<file path="src/rtl/pp_loop_mon_pkg.sv">
// Shared types for the pipelined-loop status monitor.
// Loop tracker states and the default counter width.
package pp_loop_mon_pkg;

  typedef enum logic [1:0] {
    IDLE = 2'd0,
    PRE  = 2'd1,
    RUN  = 2'd2
  } loop_state_e;

  localparam int DEFAULT_CNT_W = 32;

endpackage

</file>
<file path="src/rtl/pp_loop_status_monitor_sat_counter.sv">
// Saturating up-counter with freeze input.
// Stops at all-ones instead of wrapping; hold blocks every update
// except the synchronous active-low reset.
module sat_counter #(
  parameter int CNT_W = 32
) (
  input  logic             clock,
  input  logic             reset,
  input  logic             en,
  input  logic             hold,
  output logic [CNT_W-1:0] q
);

  // count up on en, stick at all-ones, frozen by hold
  always_ff @(posedge clock) begin
    if (!reset) begin
      q <= '0;
    end else if (en && !hold && (q != {CNT_W{1'b1}})) begin
      q <= q + CNT_W'(1);
    end
  end

endmodule

</file>
<file path="src/rtl/pp_loop_status_monitor.sv">
// Activity monitor for one HLS pipelined loop and one ap_* handshake.
// Optional macro PP_LOOP_MON_STALL_EN: when defined, stall_cycles is a
// real counter; otherwise it is tied to zero.
//
// state | meaning
// IDLE  | host FSM outside the loop
// PRE   | host FSM in the pre-loop state, loop about to start
// RUN   | loop body executing (host parked in the loop quit state)
module pp_loop_status_monitor
  import pp_loop_mon_pkg::*;
#(
  parameter int STATE_W = 5,
  parameter int CNT_W   = DEFAULT_CNT_W
) (
  input  logic               clock,
  input  logic               reset,
  input  logic [STATE_W-1:0] cur_state,
  input  logic [STATE_W-1:0] pre_loop_state0,
  input  logic [STATE_W-1:0] post_loop_state0,
  input  logic [STATE_W-1:0] iter_start_state,
  input  logic [STATE_W-1:0] iter_end_state,
  input  logic [STATE_W-1:0] loop_quit_state,
  input  logic               pre_states_valid,
  input  logic               post_states_valid,
  input  logic               iter_start_enable,
  input  logic               iter_start_block,
  input  logic               iter_end_enable,
  input  logic               iter_end_block,
  input  logic               quit_at_end,
  input  logic               ap_start,
  input  logic               ap_ready,
  input  logic               ap_done,
  input  logic               ap_continue,
  input  logic               finish,
  output logic [1:0]         loop_state,
  output logic [CNT_W-1:0]   loop_invocations,
  output logic [CNT_W-1:0]   iter_started,
  output logic [CNT_W-1:0]   iter_ended,
  output logic [CNT_W-1:0]   loop_cycles,
  output logic [CNT_W-1:0]   stall_cycles,
  output logic               mod_busy,
  output logic [CNT_W-1:0]   mod_starts,
  output logic [CNT_W-1:0]   mod_readies,
  output logic [CNT_W-1:0]   mod_dones,
  output logic [CNT_W-1:0]   mod_busy_cycles,
  output logic               loop_err,
  output logic               frozen
);

  loop_state_e      state_q, state_d;
  logic             busy_q, busy_d;
  logic             err_q, frozen_q;
  logic             pre_match, post_match, iter_match, end_match;
  logic             entry, run_exit, in_run;
  logic             start_ev, end_ev, err_set;
  logic [CNT_W-1:0] started_nxt, ended_nxt;

  assign pre_match  = pre_states_valid  && (cur_state == pre_loop_state0);
  assign post_match = post_states_valid && (cur_state == post_loop_state0);
  assign iter_match = (cur_state == iter_start_state);
  assign end_match  = (cur_state == iter_end_state);
  assign in_run     = (state_q == RUN);

  // loop tracker next state plus entry/exit strobes
  always_comb begin
    state_d  = state_q;
    entry    = 1'b0;
    run_exit = 1'b0;
    case (state_q)
      IDLE: begin
        if (iter_match) begin
          state_d = RUN;
          entry   = 1'b1;
        end else if (pre_match) begin
          state_d = PRE;
        end
      end
      PRE: begin
        if (iter_match) begin
          state_d = RUN;
          entry   = 1'b1;
        end else if (!pre_match) begin
          state_d = IDLE;
        end
      end
      RUN: begin
        if ((cur_state != loop_quit_state) || post_match) begin
          state_d  = IDLE;
          run_exit = 1'b1;
        end
      end
      default: state_d = IDLE;
    endcase
  end

  assign start_ev = iter_match && iter_start_enable && !iter_start_block && (in_run || entry);
  assign end_ev   = end_match && iter_end_enable && !iter_end_block;

  // the balance check must include an event landing on the exit cycle,
  // so compare the counts as they will be after this edge
  assign started_nxt = (start_ev && (iter_started != {CNT_W{1'b1}})) ? iter_started + CNT_W'(1) : iter_started;
  assign ended_nxt   = (end_ev && (iter_ended != {CNT_W{1'b1}})) ? iter_ended + CNT_W'(1) : iter_ended;
  assign err_set     = run_exit && quit_at_end && (started_nxt != ended_nxt);

  // busy flag: done&continue wins over a same-cycle start
  always_comb begin
    busy_d = busy_q;
    if (ap_done && ap_continue) begin
      busy_d = 1'b0;
    end else if (ap_start) begin
      busy_d = 1'b1;
    end
  end

  // state and flag registers, all held once frozen
  always_ff @(posedge clock) begin
    if (!reset) begin
      state_q  <= IDLE;
      busy_q   <= 1'b0;
      err_q    <= 1'b0;
      frozen_q <= 1'b0;
    end else if (!frozen_q) begin
      state_q <= state_d;
      busy_q  <= busy_d;
      if (err_set) err_q <= 1'b1;
      if (finish) frozen_q <= 1'b1;
    end
  end

  assign loop_state = state_q;
  assign mod_busy   = busy_q;
  assign loop_err   = err_q;
  assign frozen     = frozen_q;

  sat_counter #(.CNT_W(CNT_W)) u_invocations (
    .clock(clock), .reset(reset), .en(entry), .hold(frozen_q), .q(loop_invocations));
  sat_counter #(.CNT_W(CNT_W)) u_started (
    .clock(clock), .reset(reset), .en(start_ev), .hold(frozen_q), .q(iter_started));
  sat_counter #(.CNT_W(CNT_W)) u_ended (
    .clock(clock), .reset(reset), .en(end_ev), .hold(frozen_q), .q(iter_ended));
  sat_counter #(.CNT_W(CNT_W)) u_loop_cycles (
    .clock(clock), .reset(reset), .en(in_run), .hold(frozen_q), .q(loop_cycles));
  sat_counter #(.CNT_W(CNT_W)) u_mod_starts (
    .clock(clock), .reset(reset), .en(ap_start && ap_ready), .hold(frozen_q), .q(mod_starts));
  sat_counter #(.CNT_W(CNT_W)) u_mod_readies (
    .clock(clock), .reset(reset), .en(ap_ready), .hold(frozen_q), .q(mod_readies));
  sat_counter #(.CNT_W(CNT_W)) u_mod_dones (
    .clock(clock), .reset(reset), .en(ap_done && ap_continue), .hold(frozen_q), .q(mod_dones));
  sat_counter #(.CNT_W(CNT_W)) u_busy_cycles (
    .clock(clock), .reset(reset), .en(busy_q), .hold(frozen_q), .q(mod_busy_cycles));

`ifdef PP_LOOP_MON_STALL_EN
  sat_counter #(.CNT_W(CNT_W)) u_stall (
    .clock(clock), .reset(reset), .en(in_run && (iter_start_block || iter_end_block)),
    .hold(frozen_q), .q(stall_cycles));
`else
  assign stall_cycles = '0;
`endif

endmodule

</file>
<file path="config.mk">
export PLATFORM = asap7
export DESIGN_NAME = pp_loop_status_monitor
export DESIGN_NICKNAME = d
export VERILOG_FILES = /design/src/rtl/pp_loop_mon_pkg.sv /design/src/rtl/pp_loop_status_monitor_sat_counter.sv /design/src/rtl/pp_loop_status_monitor.sv
export SDC_FILE = /design/constraint.sdc
export NUM_CORES = 1
export LEC_CHECK = 0
export BUFFER_PORTS_ARGS = -buffer_cell BUFx2_ASAP7_75t_R
export CAP_MARGIN = 20
export CORE_MARGIN = 1
export CORE_UTILIZATION = 61
export CORNER = TC
export CTS_BUF_LIST = BUFx8_ASAP7_75t_R BUFx16f_ASAP7_75t_R
export DETAILED_ROUTE_END_ITERATION = 10
export GPL_TIMING_DRIVEN = 0
export HOLD_SLACK_MARGIN = 12.0
export PLACE_DENSITY = 0.9
export SLEW_MARGIN = 0
export SYNTH_ARGS = -nofsm -noshare
export SYNTH_HDL_FRONTEND = slang
export SYNTH_SLANG_ARGS = --single-unit
</file>
<file path="constraint.sdc">
# times in ps, capacitances in fF
create_clock -name clock -period 850 [get_ports clock]
set_input_delay 85 -clock clock [delete_from_list [all_inputs] [get_ports clock]]
set_output_delay 85 -clock clock [all_outputs]
set_load 5 [all_outputs]
</file>
==> out/metrics.yaml, run 1 <==
critical_path:
  reg2regPathDepth: 11
  cp-end-kind: "flip-flop"
  arrival_ps: 623
  critPathMaxFanout: 10
  cp.required_ps: 932
  crit_type: "flip-flop to flip-flop"
  cp-start-kind: "flip-flop"
timing:
  drv_slew: 0
  clock_skew_ps: 7.11
  final-hold-violation-count: 0
  min_period_ps: 541
  setup_viol: 0
  fin_tns_setup_ps: 0
  whs_ps: 26.1
  setup_slack_ps: 309
  max_freq_ghz: 1.85
  worst_pin_slew_ps: 105
  max_slew_margin_pct: 67.3
  rsz0062_at_grt: "no"
  finalCritPeriodShare_pct: 63.7
floorplanning:
  initial_core_util_pct: 61.5
  core-area_um2: 348
  ios: 337
  die_w_um: 20.7
  dieArea_um2: 430
  rows: 69
  fp.dieH_um: 20.7
place:
  post-place-ws_ps: 318
  gp_congestion: 0.624
  port_buffers: 301
  dp.final_hpwl_mm: 3.97
synthesis:
  synth_top_area_cell: "DFFHQNx1"
  yosys_warnings: 1
  ys.flop_type: "DFFHQNx1"
  ys_types: 34
  synth-seq-cells: 261
  yosysSeqAreaShare_pct: 35.6
  synthTopCellsByArea: "DFFHQNx1, XNOR2x2, AND3x1"
  syn_area_um2: 214
  synth_top_area_share_pct: 35.6
  synthArstFlopShare_pct: 0
  synth.avg_cell_area_um2: 0.123
  syn_inst: 1744
power:
  p_leak_nw: 258
  switching_share_pct: 22.7
  p_per_area_mw_per_mm2: 2820
  power_uw: 701
  p_switching_uw: 159
  p_clk_share_pct: 41.5
  pwr-share-seq_pct: 52.5
  power.internal_uw: 542
  irDropWorstVdd_mv: 1.31
  comb_power_share_pct: 6.0
finish:
  nNetsFinal: 2153
  drive_gt1_share_pct: 38.8
  fillCellCount: 1704
  area_delta_synth_final_pct: 16.4
  antennaDiodeCount: 0
  mostFrequentLayoutCells: "BUFx2, INVx1, DFFHQNx1, AND3x1, OR3x1"
  final_common_cell: "BUFx2"
min_path:
  hp-class: "input pin to flip-flop"
  min_path_cells: 2
global_routing:
  grtUsageTotal_pct: 13.7
  grt_overflow: 0
  grt_max_degree: 15
  grt_pass1_vias: 15549
  grt_first_pass_wirelength_mm: 7.76
clock_tree:
  cts_resized: 0
  numCtsBuffers: 31
  clock_latency_ps: 87
  clock_sinks: 261
  post-cts-setup-buffers: 0
  clkTransAtPathRegs_ps: 16
  postCtsHoldBufs: 0
  clockBufferDepth: 3
  cts_root_buf: "BUFx8"
  h-tree-depth: 1
  tritoncts: "built"
routing:
  ant_nets: 0
  drc: 0
  avgViaCountPerCell: 7.49
  vias: 16999
  drt-initial-drc-count: 447
  wirelength_mm: 5.11
  dr.pass1.iters: 4
  wl_per_cell_um: 2.25
run:
  cap_violations: 0
outcome:
  status: "completed"
[worst paths after layout]
check,from,endpoint,slack (ps)
max,u_started.q[9],loop_err,309
min,finish,frozen,26
max reg2reg,u_started.q[9],loop_err,309
min reg2reg,u_mod_starts.q[31],u_mod_starts.q[31],58
[kinds of logic (layout without fill, tap and decap cells)]
kind of cell           after synthesis  count (layout)  synth area share (%)
buffers and inverters              378             736                  9.16
XOR/XNOR                           154             154                  11.6
flip-flops                         261             261                  35.6
AO/OA/AOI/OAI                      198             198                  11.1
AND/OR/NAND/NOR                    752             752                  32.6
other                                1              32                0.0204
[area by class of cell]
class | count | area [um^2] | share of cell area (%)
Timing Repair Buffer | 301 | 21.9 | 8.81
Clock inverter | 18 | 0.889 | 0.357
Sequential cell | 261 | 76.1 | 30.6
Tie cell | 32 | 1.40 | 0.562
Buffer | 104 | 7.61 | 3.06
Tap cell | 138 | 4.02 | 1.62
Inverter | 274 | 12.0 | 4.81
Clock buffer | 39 | 6.82 | 2.74
Multi-Input combinational cell | 1104 | 118 | 47.5
[synth_stat cells (2+ instances only)]
cell	instances
AND2x2	80
AND3x1	158
AND4x1	10
AO211x2	3
AO21x1	27
AO31x2	2
AOI211x1	5
AOI21x1	12
AOI221x1	2
BUFx2	102
BUFx3	2
DFFHQNx1	261
INVx1	274
NAND2x1	115
NAND3x1	3
NOR2x1	22
NOR3x1	13
OA211x2	37
OA21x2	18
OA22x2	2
OA31x2	5
OAI21x1	82
OR2x2	78
OR3x1	146
OR4x1	76
OR5x1	50
XNOR2x1	3
XNOR2x2	128
XOR2x2	23
[per-layer routing]
metal  track usage (%)  wire (um)
M4                5.41        774
M5                2.83        183
M3                27.9       2430
M2                30.5       1720
M6                   0          0
M7                   0          0
[critical path, stage by stage, from the launching register on]
cell and delay (ps):
DFFHQNx1 48, BUFx2 35, OR5x1 62, OR5x1 74, OR4x1 66, OA21x2 43
BUFx2 40, NAND2x1 24, XNOR2x2 38, OR4x1 39, OR4x1 36, OA31x2 25
[power by group through the flow]
stage / sequential (mW) / combinational, mW / clock, mW
2_1_floorplan: 0.380 / 0.0317 / 0
3_3_place_gp: 0.380 / 0.0417 / 0
3_5_place_dp: 0.380 / 0.0421 / 0
4_1_cts: 0.368 / 0.0422 / 0.290
5_1_grt: 0.368 / 0.0441 / 0.304
6_report: 0.368 / 0.0424 / 0.291
[flip-flops by register name, indices dropped and copies added (netlist names)]
name,count
u_mod_dones.q,32
u_mod_starts.q,32
u_mod_readies.q,32
mod_busy,1
u_ended.q,32
frozen,1
u_invocations.q,32
loop_err,1
u_loop_cycles.q,32
u_started.q,32
loop_state,2
u_busy_cycles.q,32
[per-stage QoR]
stage | instance area [um^2] | std cells | util, %
final | 249 | 2271 | 71.5
after global routing | 249 | 2271 | 71.5
after CTS | 249 | 2271 | 71.5
after detailed placement | 241 | 2214 | 69.3
after global placement | 241 | 2214 | 69.3
after floorplan | 215 | 1775 | -
Power figures use the tool's default switching activity.
==> inputs of run 2 (changes only) <==
Settings changed: CORE_UTILIZATION 61 to 51, PLACE_DENSITY 0.9 to 0.81.
Clock period 850 ps to 490 ps, I/O delays scaled along.
==> run 2 against run 1 <==
Core utilization decreased by 10 points; clock skew is 0.92 ps lower; worst setup slack worse by 300 ps; via count shrank 0.55%; final cell count is 1.7% higher; combinational power up 76%; routed wire length up 4.2%; sequential cell count unchanged; clock power is 79% higher; die area grew 18%; critical path depth stayed put; first-iteration DRC count is 42% lower; critical path type unchanged; largest power group unchanged.
==> out/metrics.yaml, run 2 (synthesized netlist as in run 1, its figures left out) <==
routing:
  ant_nets: 0  # unchanged
  drc: 0  # unchanged
  wl_per_cell_um: 2.31  # was 2.25 um
  wirelength_mm: 5.33  # was 5.11 mm
  vias: 16906  # was 17.0k
  avgViaCountPerCell: 7.32  # was 7.49
  drt-initial-drc-count: 261  # was 447
  dr.pass1.iters: 4  # unchanged
global_routing:
  grt_first_pass_wirelength_mm: 8.07  # was 7.76 mm
  grt_max_degree: 12  # was 15
  grtUsageTotal_pct: 12.3  # was 13.7%
  grt_overflow: 0  # unchanged
  grt_pass1_vias: 15725  # was 15.5k
critical_path:
  r2r_setup_slack_ps: 4  # was 309 ps
  crit_buf_inv: 2  # unchanged
  worstReg2RegEnd: "loop_err"  # unchanged
  max_stage_delay_ps: 57  # was 74 ps
  crit_type: "flip-flop to flip-flop"  # unchanged
  cp_top_family: "simple AND/OR/NAND/NOR gates"  # unchanged
  cp-start-kind: "flip-flop"  # unchanged
  worst_path_max_delay_cell: "OR5x1"  # unchanged
  reg2regPathDepth: 11  # unchanged
  crit_chain: "BUFx2 -> OR5x1 -> OR5x1 -> OR4x2 -> OA21x2 -> BUFx4f -> NAND2x1 -> XNOR2x2 -> OR4x1 -> OR4x1 -> OA31x2"  # was BUFx2 -> OR5x1 -> OR5x1 -> OR4x1 -> OA21x2 -> BUFx2 -> NAND2x1 -> XNOR2x2 -> OR4x1 -> OR4x1 -> OA31x2
  reg2reg_from: "u_started.q[9]"  # unchanged
  cp-end-kind: "flip-flop"  # unchanged
  crit_cells: 11  # unchanged
  cp.required_ps: 565  # was 932 ps
  critPathMaxFanout: 10  # unchanged
  arrival_ps: 561  # was 623 ps
timing:
  whs_ps: 20.8  # was 26.1 ps
  clock_skew_ps: 6.19  # was 7.11 ps
  drv_slew: 0  # unchanged
  finalCritPeriodShare_pct: 99.2  # was 63.7%
  min_period_ps: 486  # was 541 ps
  setup_viol: 0  # unchanged
  worst_pin_slew_ps: 102  # was 105 ps
  max_freq_ghz: 2.06  # was 1.85 GHz
  final-hold-violation-count: 0  # unchanged
  max_slew_margin_pct: 68.1  # was 67.3%
finish:
  nNetsFinal: 2184  # was 2,153
  area_delta_synth_final_pct: 18.0  # was 16.4%
  antennaDiodeCount: 0  # unchanged
  utilization_pct: 61.1  # was 71.5%
  mostFrequentLayoutCells: "BUFx2, INVx1, DFFHQNx1, AND3x1, OR3x1"  # unchanged
  final_common_cell: "BUFx2"  # unchanged
  drive_gt1_share_pct: 40.1  # was 38.8%
place:
  dp.final_hpwl_mm: 4.15  # was 3.97 mm
  gp_congestion: 0.620  # was 0.624
  port_buffers: 301  # unchanged
outcome:
  status: "completed"  # unchanged
run:
  cap_violations: 0  # unchanged
clock_tree:
  cts_root_buf: "BUFx8"  # unchanged
  clock_sinks: 261  # unchanged
  clockBufferDepth: 3  # unchanged
  h-tree-depth: 2  # was 1
  clkTransAtPathRegs_ps: 16  # about the same
  tritoncts: "built"  # unchanged
  numCtsBuffers: 34  # was 31
  clock_latency_ps: 82  # was 87 ps
floorplanning:
  rows: 75  # was 69
  dieArea_um2: 505  # was 430 um^2
  ios: 337  # unchanged
  fp.dieH_um: 22.5  # was 20.7 um
  initial_core_util_pct: 51.8  # was 61.5%
  core-area_um2: 413  # was 348 um^2
  die_w_um: 22.5  # was 20.7 um
power:
  p_per_area_mw_per_mm2: 4890  # was 2820 mW/mm^2
  irDropWorstVdd_mv: 2.30  # was 1.31 mV
  p_leak_nw: 265  # was 258 nW
  power_mw: 1.23  # was 701 uW
min_path:
  hp-class: "input pin to flip-flop"  # unchanged
  min_to: "loop_state[0]"  # was frozen
  min_path_cells: 5  # was 2
  holdCritStartpoint: "pre_states_valid"  # was finish
## run 2: cell count changes in the layout (fill, tap and decap cells not counted), sizes merged
| cell | before | now |
|---|---|---|
| INV | 292 | 287 |
| BUF | 444 | 475 |
## run 2: worst min-delay path, stage by stage
cell     delay (ps)
BUFx2            15
NAND2x1           8
OR5x1            18
OA21x2           17
NOR2x1            8
## run 2: where the power goes
| part | total, mW | switching (mW) | internal, mW |
|---|---|---|---|
| sequential | 0.639 | 0.00257 | 0.637 |
| clock | 0.521 | 0.227 | 0.294 |
| combinational | 0.0747 | 0.0445 | 0.0300 |
| total | 1.23 | 0.274 | 0.961 |
## run 2: metrics by stage
step           worst slack (ps)  setup TNS (ps)  area, um^2  instances
3_3_place_gp              -45.1            -494         242       2226
4_1_cts                  -0.800          -0.800         250       2289
2_1_floorplan              4.55               0         215       1775
5_1_grt                  -0.504          -0.778         253       2309
3_5_place_dp              -45.9            -556         242       2226
6_report                   3.89               0         253       2309
## run 2: how the worst max path moves through the flow
stage | startpoint | endpoint | slack, ps
floorplan | u_started.q[10] | loop_err | 5
global placement | u_started.q[11] | loop_err | -45
detailed placement | u_started.q[12] | loop_err | -46
CTS | u_started.q[9] | loop_err | -0.8
global route | u_started.q[4] | loop_err | -0.5
finish | u_started.q[9] | loop_err | 4
## run 2: what timing repair did
action | in CTS | in global routing
gates resized for setup | 10 | 7
hold endpoints to repair | 3 | 0
hold buffers | 5 | 0
setup buffers | 3 | 20
endpoints found under the setup margin | 24 | 6
pin swaps | 9 | 5
cloned | 0 | 0
## run 2: layout make-up
cell class                      instances  area (um^2)
Buffer                                104         7.77
Clock buffer                           42         7.35
Clock inverter                         13        0.627
Fill cell                            2140          161
Inverter                              274         12.0
Multi-Input combinational cell       1104          119
Sequential cell                       261         76.2
Tap cell                              150         4.37
Tie cell                               32         1.40
Timing Repair Buffer                  329         24.3
## run 2: layer usage
metal | up-vias | routed length [um] | GRT usage, %
M7 | - | 2 | 0.0555
M6 | 2 | 0 | 0
M5 | 2 | 209 | 3.33
M4 | 237 | 715 | 5.35
M3 | 1261 | 2460 | 24.1
M2 | 8873 | 1940 | 27.3
M1 | 6531 | - | -
==> inputs of run 3 (changes only) <==
Settings changed: BUFFER_PORTS_ARGS -buffer_cell BUFx2_ASAP7_75t_R to not set, CORE_UTILIZATION 51 to 58, DONT_BUFFER_PORTS set to 1.
==> run 3 against run 2 <==
Routed wire length down 4.7%; final cell count down 13%; sequential cell count unchanged; register-to-register slack better by 4 ps; clock skew down 0.69 ps; largest power group unchanged.
==> out/metrics.yaml, run 3 (synthesized netlist as in run 1, its figures left out) <==
place:
  gp_congestion: 0.621  # was 0.620
  post-place-cells: 1915  # was 2,226
  port_buffers: 0  # was 301
  dp.final_hpwl_mm: 3.95  # was 4.15 mm
finish:
  mostFrequentLayoutCells: "INVx1, DFFHQNx1, AND3x1, OR3x1, XNOR2x2"  # was BUFx2, INVx1, DFFHQNx1, AND3x1, OR3x1
  layout.cells.non_filler: 2006  # was 2,309
  drive_gt1_share_pct: 30.4  # was 40.1%
  antennaDiodeCount: 0  # unchanged
  area_delta_synth_final_pct: 7.92  # was 18.0%
  final_common_cell: "INVx1"  # was BUFx2
  nNetsFinal: 1887  # was 2,184
routing:
  wirelength_mm: 5.08  # was 5.33 mm
  vias: 15657  # was 16.9k
  ant_nets: 0  # unchanged
  drc: 0  # unchanged
  wl_per_cell_um: 2.53  # was 2.31 um
  drt-initial-drc-count: 338  # was 261
  avgViaCountPerCell: 7.81  # was 7.32
  dr.pass1.iters: 4  # unchanged
global_routing:
  grt_first_pass_wirelength_mm: 7.60  # was 8.07 mm
  grt_pass1_vias: 14250  # was 15.7k
  grtUsageTotal_pct: 13.1  # was 12.3%
  grt_max_degree: 16  # was 12
  grt_overflow: 0  # unchanged
timing:
  max_slew_margin_pct: 72.1  # was 68.1%
  rsz0062_at_grt: "no"
  max_freq_ghz: 2.07  # was 2.06 GHz
  finalCritPeriodShare_pct: 98.5  # was 99.2%
  fin_tns_setup_ps: 0  # unchanged
  min_period_ps: 482  # was 486 ps
  setup_viol: 0  # unchanged
  clock_skew_ps: 5.50  # was 6.19 ps
  final-hold-violation-count: 0  # unchanged
  worst_pin_slew_ps: 89.3  # was 102 ps
  drv_slew: 0  # unchanged
power:
  p_leak_nw: 228  # was 265 nW
  irDropWorstVdd_mv: 2.13  # was 2.30 mV
  p_per_area_mw_per_mm2: 5400  # was 4890 mW/mm^2
critical_path:
  critPathMaxFanout: 5  # was 10
  arrival_ps: 551  # was 561 ps
  path_common_cell: "OR5x1"
  cp-start-kind: "flip-flop"  # unchanged
  crit_chain: "OR3x1 -> OR5x1 -> OR5x1 -> OR5x1 -> OR5x1 -> OR4x1 -> OR3x1 -> XNOR2x1 -> AND2x2"  # was BUFx2 -> OR5x1 -> OR5x1 -> OR4x2 -> OA21x2 -> BUFx4f -> NAND2x1 -> XNOR2x2 -> OR4x1 -> OR4x1 -> OA31x2
  max_stage_delay_ps: 61  # was 57 ps
  crit_type: "flip-flop to flip-flop"  # unchanged
  cp.required_ps: 559  # was 565 ps
  worst_path_max_delay_cell: "DFFHQNx1"  # was OR5x1
  cp-end-kind: "flip-flop"  # unchanged
floorplanning:
  core-area_um2: 362  # was 413 um^2
  die_w_um: 21.2  # was 22.5 um
  fp.dieH_um: 21.2  # was 22.5 um
  ios: 337  # unchanged
  initial_core_util_pct: 59.1  # was 51.8%
  dieArea_um2: 450  # was 505 um^2
  rows: 70  # was 75
clock_tree:
  cts_root_buf: "BUFx8"  # unchanged
  clkTransAtPathRegs_ps: 15  # was 16 ps
  clockBufferDepth: 3  # unchanged
  tritoncts: "built"  # unchanged
  clock_sinks: 261  # unchanged
  numCtsBuffers: 34  # unchanged
  h-tree-depth: 2  # unchanged
  clock_latency_ps: 83  # was 82 ps
outcome:
  status: "completed"  # unchanged
min_path:
  hp-class: "input pin to flip-flop"  # unchanged
run:
  cap_violations: 0  # unchanged
[run 3: cell count changes in the layout (fill, tap and decap cells not counted), moves of 2 or more]
cell / change
BUFx3: -3
INVx2: +2
DFFHQNx2: -3
DFFHQNx1: +3
BUFx2: -294
[run 3: cell type report]
type	count	area, um^2
tap	140	4.08
multi-input combinational	1105	119
inverter	274	12.0
sequential	261	76.1
fill	1827	131
clock inverter	16	0.802
clock buffer	43	7.67
tie	32	1.40
timing repair buffer	32	2.64
buffer	103	7.64
[run 3: per-stage QoR]
stage               setup WS (ps)  area [um^2]  total power, mW  utilization [%]  hold slack, ps
detailed placement          -33.8          219            0.723             60.6            57.5
floorplan                    4.55          215            0.714                -            54.2
global route               0.0559          231             1.28             63.7            12.5
CTS                         0.113          229             1.25             63.3            13.5
finish                       7.57          231             1.25             63.7            13.8
global placement            -31.9          219            0.722             60.6            56.4
[run 3: worst paths after layout]
kind	start	end	slack, ps	cells past startpoint
min reg2reg	u_mod_starts.q[31]	u_mod_starts.q[31]	58	1
max	u_busy_cycles.q[2]	u_busy_cycles.q[30]	8	9
max reg2reg	u_busy_cycles.q[2]	u_busy_cycles.q[30]	8	9
min	quit_at_end	loop_err	14	3
[run 3: repair_timing]
action | in CTS | in global routing
setup endpoints to repair | 23 | 5
pin swaps | 4 | 7
hold endpoints to repair | 4 | 1
cloned | 0 | 1
setup buffers | 8 | 13
resized for setup | 4 | 7
hold buffers | 10 | 1
[run 3: where the power goes]
part / total, mW / switching (mW) / internal (mW)
registers: 0.639 / 0.00256 / 0.637
clock network: 0.541 / 0.231 / 0.309
logic: 0.0664 / 0.0412 / 0.0251
total: 1.25 / 0.275 / 0.971
[run 3: per-layer routing]
metal  wire [um]  global-route usage, %  up-vias
M1             -                      -     5941
M2          1770                   28.4     8216
M3          2290                   25.3     1236
M4           775                   6.74      264
M5           240                   3.95        0
M6             0                      0        0
M7             0                      0        -
[run 3: worst max-delay path: cells and delay by family, from the launching register on]
| kind | cells | cell delay (ps) |
|---|---|---|
| simple gates | 8 | 392 |
| flops | 1 | 61 |
| xor+xnor | 1 | 14 |
